**src/rtl/key_bounce_gen.sv**
```systemverilog
// Emulates a mechanical key press: LFSR-driven contact bounce on press and release,
// a stable hold phase and a quiet gap. The gap's final cycle pulses done and bumps press_cnt.
module key_bounce_gen #(
   parameter int unsigned BOUNCE_CYCLES  = 50_000,
   parameter int unsigned CHATTER_CYCLES = 1_000,
   parameter int unsigned GAP_CYCLES     = 250_000,
   parameter logic [15:0] SEED           = 16'hACE1
) (
   input  logic        sysclk,
   input  logic        rst_n,
   input  logic        start,
   input  logic        abort,
   input  logic [31:0] hold_len,
   output logic        key_out,
   output logic        busy,
   output logic        done,
   output logic [15:0] press_cnt
);

   localparam int unsigned SUB_W = (CHATTER_CYCLES > 1) ? $clog2(CHATTER_CYCLES) : 1;
   localparam logic [31:0]      BNC_LAST  = 32'(BOUNCE_CYCLES - 1);
   localparam logic [31:0]      GAP_LAST  = 32'(GAP_CYCLES - 1);
   localparam logic [SUB_W-1:0] CHAT_LAST = SUB_W'(CHATTER_CYCLES - 1);

   typedef enum logic [2:0] {IDLE, PRESS_BNC, HOLD, REL_BNC, GAP} state_t;

   state_t           state, state_nxt;
   logic [31:0]      phase;
   logic [31:0]      hold_q;
   logic [SUB_W-1:0] sub;
   logic [15:0]      lfsr;
   logic             key_nxt;
   logic             accept;
   logic             in_bnc;
   logic             tick;
   logic             lfsr_fb;

   assign busy    = (state != IDLE);
   assign lfsr_fb = lfsr[0] ^ lfsr[2] ^ lfsr[3] ^ lfsr[5];

   always_comb begin
      state_nxt = state;
      key_nxt   = key_out;
      done      = 1'b0;
      accept    = 1'b0;
      in_bnc    = (state == PRESS_BNC) || (state == REL_BNC);
      // A tick on the last bounce cycle still steps the LFSR; the next state's entry level wins on key_out.
      tick      = in_bnc && (sub == CHAT_LAST) && !abort;
      case (state)
         IDLE: begin
            key_nxt = 1'b0;
            if (start && !abort) begin
               state_nxt = PRESS_BNC;
               key_nxt   = 1'b1;
               accept    = 1'b1;
            end
         end
         PRESS_BNC: begin
            if (tick) key_nxt = lfsr[0];
            if (phase == BNC_LAST) begin
               state_nxt = HOLD;
               key_nxt   = 1'b1;
            end
         end
         HOLD: begin
            key_nxt = 1'b1;
            if (phase == hold_q - 32'd1) begin
               state_nxt = REL_BNC;
               key_nxt   = 1'b0;
            end
         end
         REL_BNC: begin
            if (tick) key_nxt = lfsr[0];
            if (phase == BNC_LAST) begin
               state_nxt = GAP;
               key_nxt   = 1'b0;
            end
         end
         GAP: begin
            key_nxt = 1'b0;
            if (phase == GAP_LAST) begin
               state_nxt = IDLE;
               done      = 1'b1;
            end
         end
         default: begin
            state_nxt = IDLE;
            key_nxt   = 1'b0;
         end
      endcase
      if (abort && (state != IDLE)) begin
         state_nxt = IDLE;
         key_nxt   = 1'b0;
         done      = 1'b0;
      end
   end

   always_ff @(posedge sysclk) begin
      if (!rst_n) begin
         state     <= IDLE;
         key_out   <= 1'b0;
         phase     <= '0;
         sub       <= '0;
         lfsr      <= SEED;
         hold_q    <= '0;
         press_cnt <= '0;
      end else begin
         state   <= state_nxt;
         key_out <= key_nxt;
         if ((state_nxt != state) || (state_nxt == IDLE)) phase <= '0;
         else                                              phase <= phase + 32'd1;
         if ((state_nxt != state) || !in_bnc || tick) sub <= '0;
         else                                         sub <= sub + 1'b1;
         if (accept) hold_q <= (hold_len == 32'd0) ? 32'd1 : hold_len;
         if (tick)   lfsr   <= {lfsr_fb, lfsr[15:1]};
         if (done)   press_cnt <= press_cnt + 16'd1;
      end
   end

endmodule

```
**config.mk**
```make
export PLATFORM = asap7
export DESIGN_NAME = key_bounce_gen
export DESIGN_NICKNAME = d
export VERILOG_FILES = /design/src/rtl/key_bounce_gen.sv
export SDC_FILE = /design/constraint.sdc
export NUM_CORES = 1
export LEC_CHECK = 0
export BUFFER_PORTS_ARGS = -buffer_cell BUFx2_ASAP7_75t_R
export CAP_MARGIN = 15
export CORE_MARGIN = 1
export CORE_UTILIZATION = 60
export CORNER = BC
export DETAILED_ROUTE_END_ITERATION = 8
export PLACE_DENSITY = 0.88
export SLEW_MARGIN = 20
export SYNTH_ARGS = -nofsm -noshare
export SYNTH_HDL_FRONTEND = slang
export SYNTH_SLANG_ARGS = --single-unit
export TNS_END_PERCENT = 50
```
**constraint.sdc**
```tcl
# times in ps, capacitances in fF
create_clock -name sysclk -period 420 [get_ports sysclk]
set_input_delay 84 -clock sysclk [delete_from_list [all_inputs] [get_ports sysclk]]
set_output_delay 84 -clock sysclk [all_outputs]
set_load 3 [all_outputs]
```
==> results.toml, run 1 <==
[drt]
drc = 0
firstDrtPassIters = 4
routed-wl-m4_um = 205
initialDrtViolationCount = 245
avgRoutedWirePerCell_um = 2.171
wl_m2_um = 733
routed-wl-m3_um = 1026
drt_wl_total_um = 2028
detail_route.vias_per_cell = 8.152
antenna_violating_nets_post_route = 0
num_vias = 7614

[critical_path]
max_stage_delay_ps = 59
critical_path.cell_chain = "AND5x1, AND4x1, BUFx3, NAND3x1, AO211x2, OR4x1, OR5x1, NAND2x2, BUFx6f, AO21x1"
worstSetupEndpointType = "register"
cp_data_required_time_ps = 464
crit_family = "simple AND/OR/NAND/NOR gates"
arrival_ps = 414
cp-start-kind = "register"
setup.worst_path.class = "register to register"
crit_path_max_fanout = 21
critical-path-slowest-cell = "AND5x1_ASAP7_75t_R"
crit_buf_inv = 2

[layout]
antenna_cells = 0
seq_area_um2 = 32.08
multiInputGateArea_um2 = 66.85
postLayoutCoreUtil = 0.6477
instances_no_fill = 934
post_route_cells_drive_above_1_share = 0.2983
n_fill_cell = 855
fin_nets = 869
areaGrowthSynthToFinish_pct = 4.860

[floorplanning]
die-width_um = 15.29
floorplan.initialDensity = 0.6177
placeable_area_um2 = 171.5
chipHeight_um = 15.29
row_count = 48
design.portCount = 55
dieArea_um2 = 233.6

[clocking]
clk_path_buf_depth = 2
clockRootBuffer = "BUFx4_ASAP7_75t_R"
post-cts-setup-buffers = 0
post_cts_resize_count = 0
clk-insertion-delay-late_ps = 54
cts_made_buffers = 9
cts_hold_buf = 0
htreeDepth = 3
numClockSinks = 110
worst_setup_hold_path_clk_slew_ps = 29
tritoncts = "built"

[placement]
post-place-cells = 918
dp_slack_ps = 54.19
dp_hpwl_um = 1454
place.port_buffers = 54
gp_congestion = 0.5680

[sta]
finalMaxSlewViolations = 0
slew_headroom = 0.6150
fin_crit_sh = 0.8796
rsz0062_at_grt = "no"
worstMarginPinSlew_ps = 123.2
total_negative_slack_for_setup_checks_ps = 0
timing.final.crit_period_ps = 369.4
fmax_mhz = 2707
whs_ps = 44.99
finalSetupViolations = 0
hold_viol_final = 0
fin_worst_skew_ps = 4.850
worst_setup_margin_ps = 50.57

[yosys]
number_of_different_library_cells_in_the_post_synthesis_netlist = 34
synth.net_count = 855
synthesis.area_per_instance_um2 = 0.1293
synth_warnings = 1
yosysSeqAreaShare = 0.3029
yosys_register_bits = 110
synthesis.instances = 819
synth_area_um2 = 105.9

[worst_hold_path]
holdCritPathClass = "register to register"

[global_routing]
grt_pass1_vias = 6999
grt_first_pass_wirelength_um = 3300
grt.overflow.total = 0
grt_max_degree = 49
groute.usage.overall = 0.1079

[pwr]
power.ir.vdd_worst_mv = 2.314
power-per-cell-area_mw_per_mm2 = 7481
power_leakage_nw = 71.71

[status]
outcome = "complete, no violations"

[job]
timing.max_cap.violations = 0
[power breakdown]
group	internal (mW)	switching, mW
registers	0.404	0.0163
logic	0.0793	0.0880
clock network	0.0744	0.169
[routing by layer]
metal | GRT usage | up-vias | part of all wire
M7 | 0 | - | 0
M6 | 0 | 0 | 0
M5 | 0.03128 | 0 | 0.031
M4 | 0.01958 | 65 | 0.10
M3 | 0.2195 | 474 | 0.51
M2 | 0.2533 | 4112 | 0.36
M1 | - | 2963 | -
[final timing paths]
kind	start	end	slack, ps	cells after the start
max reg2reg	hold_q[1]$_SDFFE_PN0P_	phase[8]$_SDFF_PP0_	51	10
min	lfsr[11]$_SDFFE_PN1P_	lfsr[10]$_SDFFE_PN1P_	45	2
min reg2reg	lfsr[11]$_SDFFE_PN1P_	lfsr[10]$_SDFFE_PN1P_	45	2
max	hold_q[1]$_SDFFE_PN0P_	phase[8]$_SDFF_PP0_	51	10
[per-stage QoR]
stage	power [mW]	cell area, um^2
floorplan	0.5836	105.9
global placement	0.6000	108.8
detailed placement	0.6011	108.8
CTS	0.8288	111.1
global route	0.8479	111.1
finish	0.8308	111.1
[cell type report]
type                            count  area share
Tap cell                           96     0.02521
Multi-Input combinational cell    599      0.6019
Clock inverter                      7     0.01221
Inverter                           48     0.01891
Clock buffer                        9    0.008271
Timing Repair Buffer               65     0.04464
Sequential cell                   110      0.2888
[cell usage after synthesis]
cell                  instances  area, um^2
OA31x2_ASAP7_75t_R            1      0.2187
NOR3x1_ASAP7_75t_R           17       2.726
BUFx2_ASAP7_75t_R            48       3.499
INVx1_ASAP7_75t_R            48       2.100
AO31x2_ASAP7_75t_R            2      0.4666
AND4x1_ASAP7_75t_R           62       6.328
OA211x2_ASAP7_75t_R          40       4.666
AND5x1_ASAP7_75t_R           10       1.166
XOR2x2_ASAP7_75t_R           21       3.368
AND2x2_ASAP7_75t_R           31       2.712
AOI221x1_ASAP7_75t_R          1      0.2041
AOI21x1_ASAP7_75t_R           5      0.5832
AO21x2_ASAP7_75t_R            1      0.1021
BUFx6f_ASAP7_75t_R            3      0.4374
AO32x1_ASAP7_75t_R            1      0.1166
NAND2x2_ASAP7_75t_R           1      0.1458
AOI211x1_ASAP7_75t_R          4      0.6998
NAND2x1_ASAP7_75t_R          69       6.036
OR3x1_ASAP7_75t_R            63       5.511
OR5x1_ASAP7_75t_R            16       1.866
AO211x2_ASAP7_75t_R           4      0.9331
XNOR2x1_ASAP7_75t_R          10       1.750
OR4x1_ASAP7_75t_R            35       3.572
AND5x2_ASAP7_75t_R            1      0.2916
NOR2x1_ASAP7_75t_R            9      0.7873
AND3x1_ASAP7_75t_R           40       3.499
NAND3x1_ASAP7_75t_R           7       1.123
OAI21x1_ASAP7_75t_R          35       4.082
BUFx3_ASAP7_75t_R            11      0.9623
OR2x2_ASAP7_75t_R             8      0.6998
DFFHQNx1_ASAP7_75t_R        110       32.08
AO21x1_ASAP7_75t_R           47       4.112
OA21x2_ASAP7_75t_R            4      0.4082
XNOR2x2_ASAP7_75t_R          54       8.661
[worst min-delay path: stages, from the launching register on]
cell                  delay [ps]
DFFHQNx1_ASAP7_75t_R          41
AO21x1_ASAP7_75t_R            14
NAND2x1_ASAP7_75t_R            5
[placed cells by master, fill, tap and decap left out, types with 2 or more instances in the layout]
master / count
OR4x1_ASAP7_75t_R: 35
INVx6_ASAP7_75t_R: 2
AO31x2_ASAP7_75t_R: 2
AO21x1_ASAP7_75t_R: 47
INVx8_ASAP7_75t_R: 2
OR5x1_ASAP7_75t_R: 16
OR2x2_ASAP7_75t_R: 8
XNOR2x1_ASAP7_75t_R: 10
AOI211x1_ASAP7_75t_R: 4
OA21x2_ASAP7_75t_R: 4
BUFx4_ASAP7_75t_R: 9
NAND3x1_ASAP7_75t_R: 7
NOR2x1_ASAP7_75t_R: 9
AND2x2_ASAP7_75t_R: 31
OA211x2_ASAP7_75t_R: 40
XOR2x2_ASAP7_75t_R: 21
INVx1_ASAP7_75t_R: 48
AND5x1_ASAP7_75t_R: 10
OAI21x1_ASAP7_75t_R: 35
NOR3x1_ASAP7_75t_R: 17
AO211x2_ASAP7_75t_R: 4
AND4x1_ASAP7_75t_R: 62
AOI21x1_ASAP7_75t_R: 5
AND3x1_ASAP7_75t_R: 40
DFFHQNx1_ASAP7_75t_R: 110
NAND2x1_ASAP7_75t_R: 69
XNOR2x2_ASAP7_75t_R: 54
BUFx2_ASAP7_75t_R: 54
BUFx3_ASAP7_75t_R: 10
OR3x1_ASAP7_75t_R: 62
[cell families after synthesis]
logic type	synth area share
simple gates	0.3443
compound gates	0.1567
flops	0.3029
buf+inv	0.06608
xor+xnor	0.1301
[state kept, by name, indices dropped and copies added, names as in the netlist]
name,flops
hold_q,32
phase,32
lfsr,16
press_cnt,16
sub,10
state,3
key_out,1
Note: power is estimated with default switching activity, not from simulation.
==> inputs of run 2 (changes only) <==
--- a/config.mk
+++ b/config.mk
@@ -5,7 +5,8 @@
 export SDC_FILE = /design/constraint.sdc
 export NUM_CORES = 1
 export LEC_CHECK = 0
-export BUFFER_PORTS_ARGS = -buffer_cell BUFx2_ASAP7_75t_R
+export ABC_AREA = 1
+export BUFFER_PORTS_ARGS = -buffer_cell BUFx4_ASAP7_75t_R
 export CAP_MARGIN = 15
 export CORE_MARGIN = 1
 export CORE_UTILIZATION = 60
==> run 2 against run 1 <==
Net effect:
- maximum frequency fell by 5.8%
- worst hold slack got worse by 1.7 ps
- clock power barely moved
- utilization rose by 1.7 points
- setup slack got worse by 23 ps
- combinational power rose by 32%
- critical path depth rose by 8
- clock-buffer cell count did not move
- register-to-register slack got worse by 23 ps
- synthesized area rose by 2.8%
- critical path type unchanged
==> results.toml, run 2 <==
[drt]
routed-wl-m3_um = 908
firstDrtPassIters = 3
num_vias = 6826
drc = 0
drt_wl_total_um = 1792
antenna_violating_nets_post_route = 0
wl_m2_um = 704
initialDrtViolationCount = 132
avgRoutedWirePerCell_um = 1.814
routed-wl-m4_um = 108
detail_route.vias_per_cell = 6.909

[placement]
dp_slack_ps = 36.96
dp_hpwl_um = 1392
gp_congestion = 0.5711
post-place-cells = 972
placedInstanceArea_um2 = 115.0
place.port_buffers = 54

[global_routing]
grt_pass1_vias = 6549
grt.overflow.total = 0
grt_max_degree = 66
groute.usage.overall = 0.09349
grt_first_pass_wirelength_um = 2974

[layout]
final_common_cell = "NAND2x1_ASAP7_75t_R"
post_route_cells_drive_above_1_share = 0.3056
antenna_cells = 0
fin_area_um2 = 117.7
n_fill_cell = 883
fin_nets = 921
layout_common_cells = "NAND2x1_ASAP7_75t_R, INVx1_ASAP7_75t_R, DFFHQNx1_ASAP7_75t_R, NOR2x1_ASAP7_75t_R, BUFx4_ASAP7_75t_R"
areaGrowthSynthToFinish_pct = 8.144
top_regs = "hold_q (32), phase (32)"
instances_no_fill = 988
postLayoutCoreUtil = 0.6643

[sta]
fin_crit_sh = 0.9332
timing.final.crit_period_ps = 392.0
total_negative_slack_for_setup_checks_ps = 0
whs_ps = 43.27
fmax_mhz = 2551
worst_setup_margin_ps = 28.04
fin_worst_skew_ps = 4.804
rsz0062_at_grt = "no"
hold_viol_final = 0
finalMaxSlewViolations = 0
finalSetupViolations = 0
worstMarginPinSlew_ps = 180.6
slew_headroom = 0.4357

[clocking]
post_cts_resize_count = 0
numClockSinks = 110
tritoncts = "built"
clk_path_buf_depth = 2
cts_made_buffers = 9
post-cts-setup-buffers = 0
clk-insertion-delay-late_ps = 54
cts_hold_buf = 0
htreeDepth = 3
clockRootBuffer = "BUFx4_ASAP7_75t_R"
worst_setup_hold_path_clk_slew_ps = 27

[floorplanning]
die-width_um = 15.47
placeable_area_um2 = 177.2
row_count = 49
design.portCount = 55
chipHeight_um = 15.47
dieArea_um2 = 239.3
floorplan.initialDensity = 0.6143

[yosys]
synth_area_um2 = 108.8
synthDominantAreaCellType = "DFFHQNx1_ASAP7_75t_R"
number_of_different_library_cells_in_the_post_synthesis_netlist = 33
post-synth-top-area-fraction = 0.2947
synthesis.instances = 844
yosys.cell_count.top_type = "NAND2x1_ASAP7_75t_R"
synthesis.area_per_instance_um2 = 0.1290
synth_warnings = 1
yosys-top-cells-area = "DFFHQNx1_ASAP7_75t_R, NAND2x1_ASAP7_75t_R, XOR2x2_ASAP7_75t_R"
synth.net_count = 880
synth-main-ff-cell = "DFFHQNx1_ASAP7_75t_R"
yosys_register_bits = 110
ys_async_sr_fraction = 0
yosysSeqAreaShare = 0.2947
ys_top_cells_by_count = "NAND2x1_ASAP7_75t_R, INVx1_ASAP7_75t_R, DFFHQNx1_ASAP7_75t_R"

[critical_path]
setup.worst_path.class = "register to register"
worstSetupEndpointType = "register"
cp_data_required_time_ps = 463
crit_path_max_fanout = 20
cp-start-kind = "register"
ff2ff_path_depth = 18
reg2reg_slack_ps = 28
rr_startpoint = "hold_q[0]$_SDFFE_PN0P_"
rr_endpoint = "phase[0]$_SDFF_PP0_"
arrival_ps = 435

[status]
outcome = "complete, no violations"

[pwr]
power_leakage_nw = 74.68
power_frac_clock = 0.275
power.ir.vdd_worst_mv = 2.714
power_switching_share = 0.3571
seq_power_share = 0.476
cellInternalPower_mw = 0.5671
post-layout-total-power_mw = 0.8823
power_switching_mw = 0.3151
power-per-cell-area_mw_per_mm2 = 7496
power.combinational.fraction = 0.249

[worst_hold_path]
hp-start = "lfsr[14]$_SDFFE_PN0P_"
min_delay_worst_endpoint = "lfsr[13]$_SDFFE_PN1P_"
holdCritPathClass = "register to register"
worst_hold_path.num_cells = 2

[job]
timing.max_cap.violations = 0
-- run 2: cell types whose count changed after synthesis, moves of 26 or more --
cell / previous run / this run
AND4x1_ASAP7_75t_R: 62 / 15
BUFx2_ASAP7_75t_R: 48 / 22
INVx1_ASAP7_75t_R: 48 / 114
NAND2x1_ASAP7_75t_R: 69 / 115
NOR2x1_ASAP7_75t_R: 9 / 82
OR3x1_ASAP7_75t_R: 63 / 3
XNOR2x2_ASAP7_75t_R: 54 / 13
XOR2x2_ASAP7_75t_R: 21 / 62
-- run 2: worst max-delay path by stage --
stage                               end                   start  cells past startpoint  slack (ps)
global route        phase[7]$_SDFF_PP0_  hold_q[0]$_SDFFE_PN0P_                     18          11
floorplan           phase[5]$_SDFF_PP0_  hold_q[0]$_SDFFE_PN0P_                     17          62
global placement    phase[0]$_SDFF_PP0_  hold_q[0]$_SDFFE_PN0P_                     17          42
CTS                 phase[0]$_SDFF_PP0_  hold_q[0]$_SDFFE_PN0P_                     18          34
finish              phase[0]$_SDFF_PP0_  hold_q[0]$_SDFFE_PN0P_                     18          28
detailed placement  phase[0]$_SDFF_PP0_  hold_q[0]$_SDFFE_PN0P_                     17          37
-- run 2: cell type report --
type / instances / area (um^2) / share of cell area
Clock inverter: 7 / 1.808 / 0.01536
Sequential cell: 110 / 32.08 / 0.2725
Timing Repair Buffer: 60 / 6.153 / 0.05227
Multi-Input combinational cell: 590 / 68.91 / 0.5854
Tap cell: 98 / 2.858 / 0.02428
Inverter: 114 / 4.986 / 0.04236
Clock buffer: 9 / 0.9185 / 0.007804
-- run 2: power groups by stage --
stage / Clock [mW] / Sequential [mW] / Combinational [mW]
after global routing: 0.254 / 0.421 / 0.228
after global placement: 0 / 0.436 / 0.217
final: 0.242 / 0.420 / 0.220
after CTS: 0.243 / 0.420 / 0.219
after detailed placement: 0 / 0.436 / 0.219
after floorplan: 0 / 0.432 / 0.199
-- run 2: kinds of logic after synthesis --
kind of cell | share of synthesized area
simple gates | 0.3871
buf+inv | 0.07341
compound gates | 0.1310
flops | 0.2947
xor+xnor | 0.1137
-- run 2: routing by layer --
| layer | share of wire | GRT usage | vias up |
|---|---|---|---|
| M1 | - | - | 2808 |
| M2 | 0.39 | 0.2098 | 3704 |
| M3 | 0.51 | 0.1925 | 255 |
| M4 | 0.060 | 0.01842 | 59 |
| M5 | 0.039 | 0.03338 | 0 |
| M6 | 0 | 0 | 0 |
| M7 | 0 | 0 | - |
-- run 2: critical path: stages (launching register included) --
cell and delay (ps):
DFFHQNx1_ASAP7_75t_R 54, NAND2x2_ASAP7_75t_R 33, NOR2x2_ASAP7_75t_R 29, NAND2x2_ASAP7_75t_R 18
NOR2x2_ASAP7_75t_R 18, NAND2x2_ASAP7_75t_R 18, NOR2x2_ASAP7_75t_R 13, NAND2x2_ASAP7_75t_R 12
NAND3x1_ASAP7_75t_R 9, NAND2x1_ASAP7_75t_R 11, NOR2x1_ASAP7_75t_R 12, NAND3x1_ASAP7_75t_R 23
NOR2x2_ASAP7_75t_R 13, AOI21x1_ASAP7_75t_R 14, NOR2x2_ASAP7_75t_R 13, NAND2x2_ASAP7_75t_R 16
NAND2x2_ASAP7_75t_R 9, BUFx6f_ASAP7_75t_R 28, NOR3x1_ASAP7_75t_R 15
==> inputs of run 3 (changes only) <==
--- a/config.mk
+++ b/config.mk
@@ -12,6 +12,7 @@
 export CORE_UTILIZATION = 60
 export CORNER = BC
 export DETAILED_ROUTE_END_ITERATION = 8
+export MAX_ROUTING_LAYER = M5
 export PLACE_DENSITY = 0.88
 export SLEW_MARGIN = 20
 export SYNTH_ARGS = -nofsm -noshare
==> run 3 against run 2 <==
Net effect:
- utilization about the same
- global-route usage increased by 2.7 points
- flip-flop and latch count unchanged
- setup slack got worse by 1.6 ps
- worst hold slack improved by 1.3 ps
- critical path depth decreased by 1
- final area about the same
- clock skew increased by 0.61 ps
- maximum frequency decreased by 0.41%
- clock power about the same
- critical endpoint unchanged
- largest cell class unchanged
==> results.toml, run 3 (synthesis results as in run 2) <==
[status]
outcome = "complete, no violations"

[critical_path]
arrival_ps = 445
critical_path.cell_chain = "NAND2x2, NOR2x2, NAND2x2, NOR2x2, NAND2x2, NOR2x2, NAND2x2, NAND3x1, NAND2x1, NOR2x1, NAND3x1, NOR2x2, AOI21x1, NOR2x2, OAI21x1, BUFx6f, NOR3x1"
cp-start-kind = "register"
cp_data_required_time_ps = 471
most_prevalent_standard_cell_on_the_critical_path = "NOR2x2_ASAP7_75t_R"
worstSetupEndpointType = "register"
crit_path_max_fanout = 20
setup.worst_path.class = "register to register"
critical-path-slowest-cell = "DFFHQNx1_ASAP7_75t_R"
max_stage_delay_ps = 54

[placement]
gp_congestion = 0.6365
place.port_buffers = 54
dp_slack_ps = 36.05
dp_hpwl_um = 1389

[sta]
slew_headroom = 0.3914
hold_viol_final = 0
finalMaxSlewViolations = 0
rsz0062_at_grt = "no"
worst_setup_margin_ps = 26.41
finalSetupViolations = 0
total_negative_slack_for_setup_checks_ps = 0
timing.final.crit_period_ps = 393.6
fmax_mhz = 2541
worstMarginPinSlew_ps = 194.8
fin_worst_skew_ps = 5.410
fin_crit_sh = 0.9371

[clocking]
post-cts-setup-buffers = 0
clk_path_buf_depth = 2
worst_setup_hold_path_clk_slew_ps = 30
htreeDepth = 3
numClockSinks = 110
cts_made_buffers = 9
clockRootBuffer = "BUFx4_ASAP7_75t_R"
post_cts_resize_count = 0
tritoncts = "built"
cts_hold_buf = 0
clk-insertion-delay-late_ps = 54

[layout]
final_common_cell = "NAND2x1_ASAP7_75t_R"
fin_nets = 921
areaGrowthSynthToFinish_pct = 8.158
layout_common_cells = "NAND2x1_ASAP7_75t_R, INVx1_ASAP7_75t_R, DFFHQNx1_ASAP7_75t_R, NOR2x1_ASAP7_75t_R, BUFx4_ASAP7_75t_R"
top_regs = "hold_q (32), phase (32)"
post_route_cells_drive_above_1_share = 0.3056
antenna_cells = 0

[pwr]
power.ir.vdd_worst_mv = 2.751
power_leakage_nw = 74.68
power-per-cell-area_mw_per_mm2 = 7493

[global_routing]
grt.overflow.total = 0
grt_first_pass_wirelength_um = 2986
grt_pass1_vias = 6545
groute.usage.overall = 0.1207
grt_max_degree = 66

[drt]
firstDrtPassIters = 4
routed-wl-m3_um = 938
antenna_violating_nets_post_route = 0
maxUsedRoutingLayer = "M5"
num_vias = 6843
wl_m2_um = 705
routed-wl-m4_um = 97
avgRoutedWirePerCell_um = 1.804
drt_wl_total_um = 1782
detail_route.vias_per_cell = 6.926
drc = 0
initialDrtViolationCount = 213

[floorplanning]
design.portCount = 55
floorplan.initialDensity = 0.6143
dieArea_um2 = 239.3
row_count = 49
placeable_area_um2 = 177.2
die-width_um = 15.47
chipHeight_um = 15.47

[job]
timing.max_cap.violations = 0

[worst_hold_path]
holdCritPathClass = "register to register"
run 3: cell types whose count changed in the layout (fill, tap and decap cells not counted):
cell / change
INVx6_ASAP7_75t_R: -1
CKINVDCx6p67_ASAP7_75t_R: +1
CKINVDCx5p33_ASAP7_75t_R: -1
INVx5_ASAP7_75t_R: +1
run 3: worst max-delay path: cells and delay by family (launching register included):
kind	cells	cell delay, ps
AND/OR/NAND/NOR	14	248
flip-flops	1	54
AO/OA/AOI/OAI	2	30
buffers and inverters	1	28
run 3: per-stage QoR:
step                power (mW)  hold WS, ps  instance area [um^2]  utilization  std cells
finish                  0.8821        44.55                 117.7       0.6644        988
global route            0.9044        46.60                 117.7       0.6644        988
CTS                     0.8836        44.64                 117.7       0.6644        988
detailed placement      0.6548        43.17                 115.0       0.6489        972
global placement        0.6527        41.97                 115.0       0.6489        972
floorplan               0.6314        40.51                 108.8            -        844
run 3: area by class of cell:
class,count,area [um^2]
clock buffer,9,0.9185
clock inverter,7,1.823
fill,889,59.46
inverter,114,4.986
multi-input combinational,590,68.91
sequential,110,32.08
tap,98,2.858
timing repair buffer,60,6.153
run 3: per-layer routing:
| metal | track usage | vias to the layer above |
|---|---|---|
| M6 | - | 0 |
| M7 | - | - |
| M2 | 0.2106 | 3756 |
| M3 | 0.1982 | 225 |
| M1 | - | 2806 |
| M4 | 0.01728 | 56 |
| M5 | 0.02152 | 0 |
run 3: worst paths after layout:
path	startpoint	end	slack, ps	depth (start not counted)
max reg2reg	hold_q[0]$_SDFFE_PN0P_	phase[0]$_SDFF_PP0_	26	17
min reg2reg	press_cnt[13]$_SDFFE_PN0P_	press_cnt[13]$_SDFFE_PN0P_	45	1
max	hold_q[0]$_SDFFE_PN0P_	phase[0]$_SDFF_PP0_	26	17
min	press_cnt[13]$_SDFFE_PN0P_	press_cnt[13]$_SDFFE_PN0P_	45	1
run 3: where the power goes:
group / internal [mW] / leakage (nW) / switching [mW]
combinational: 0.0886 / 55.4 / 0.131
sequential: 0.405 / 17.7 / 0.0157
clock: 0.0745 / 1.56 / 0.168
total: 0.568 / 74.7 / 0.314
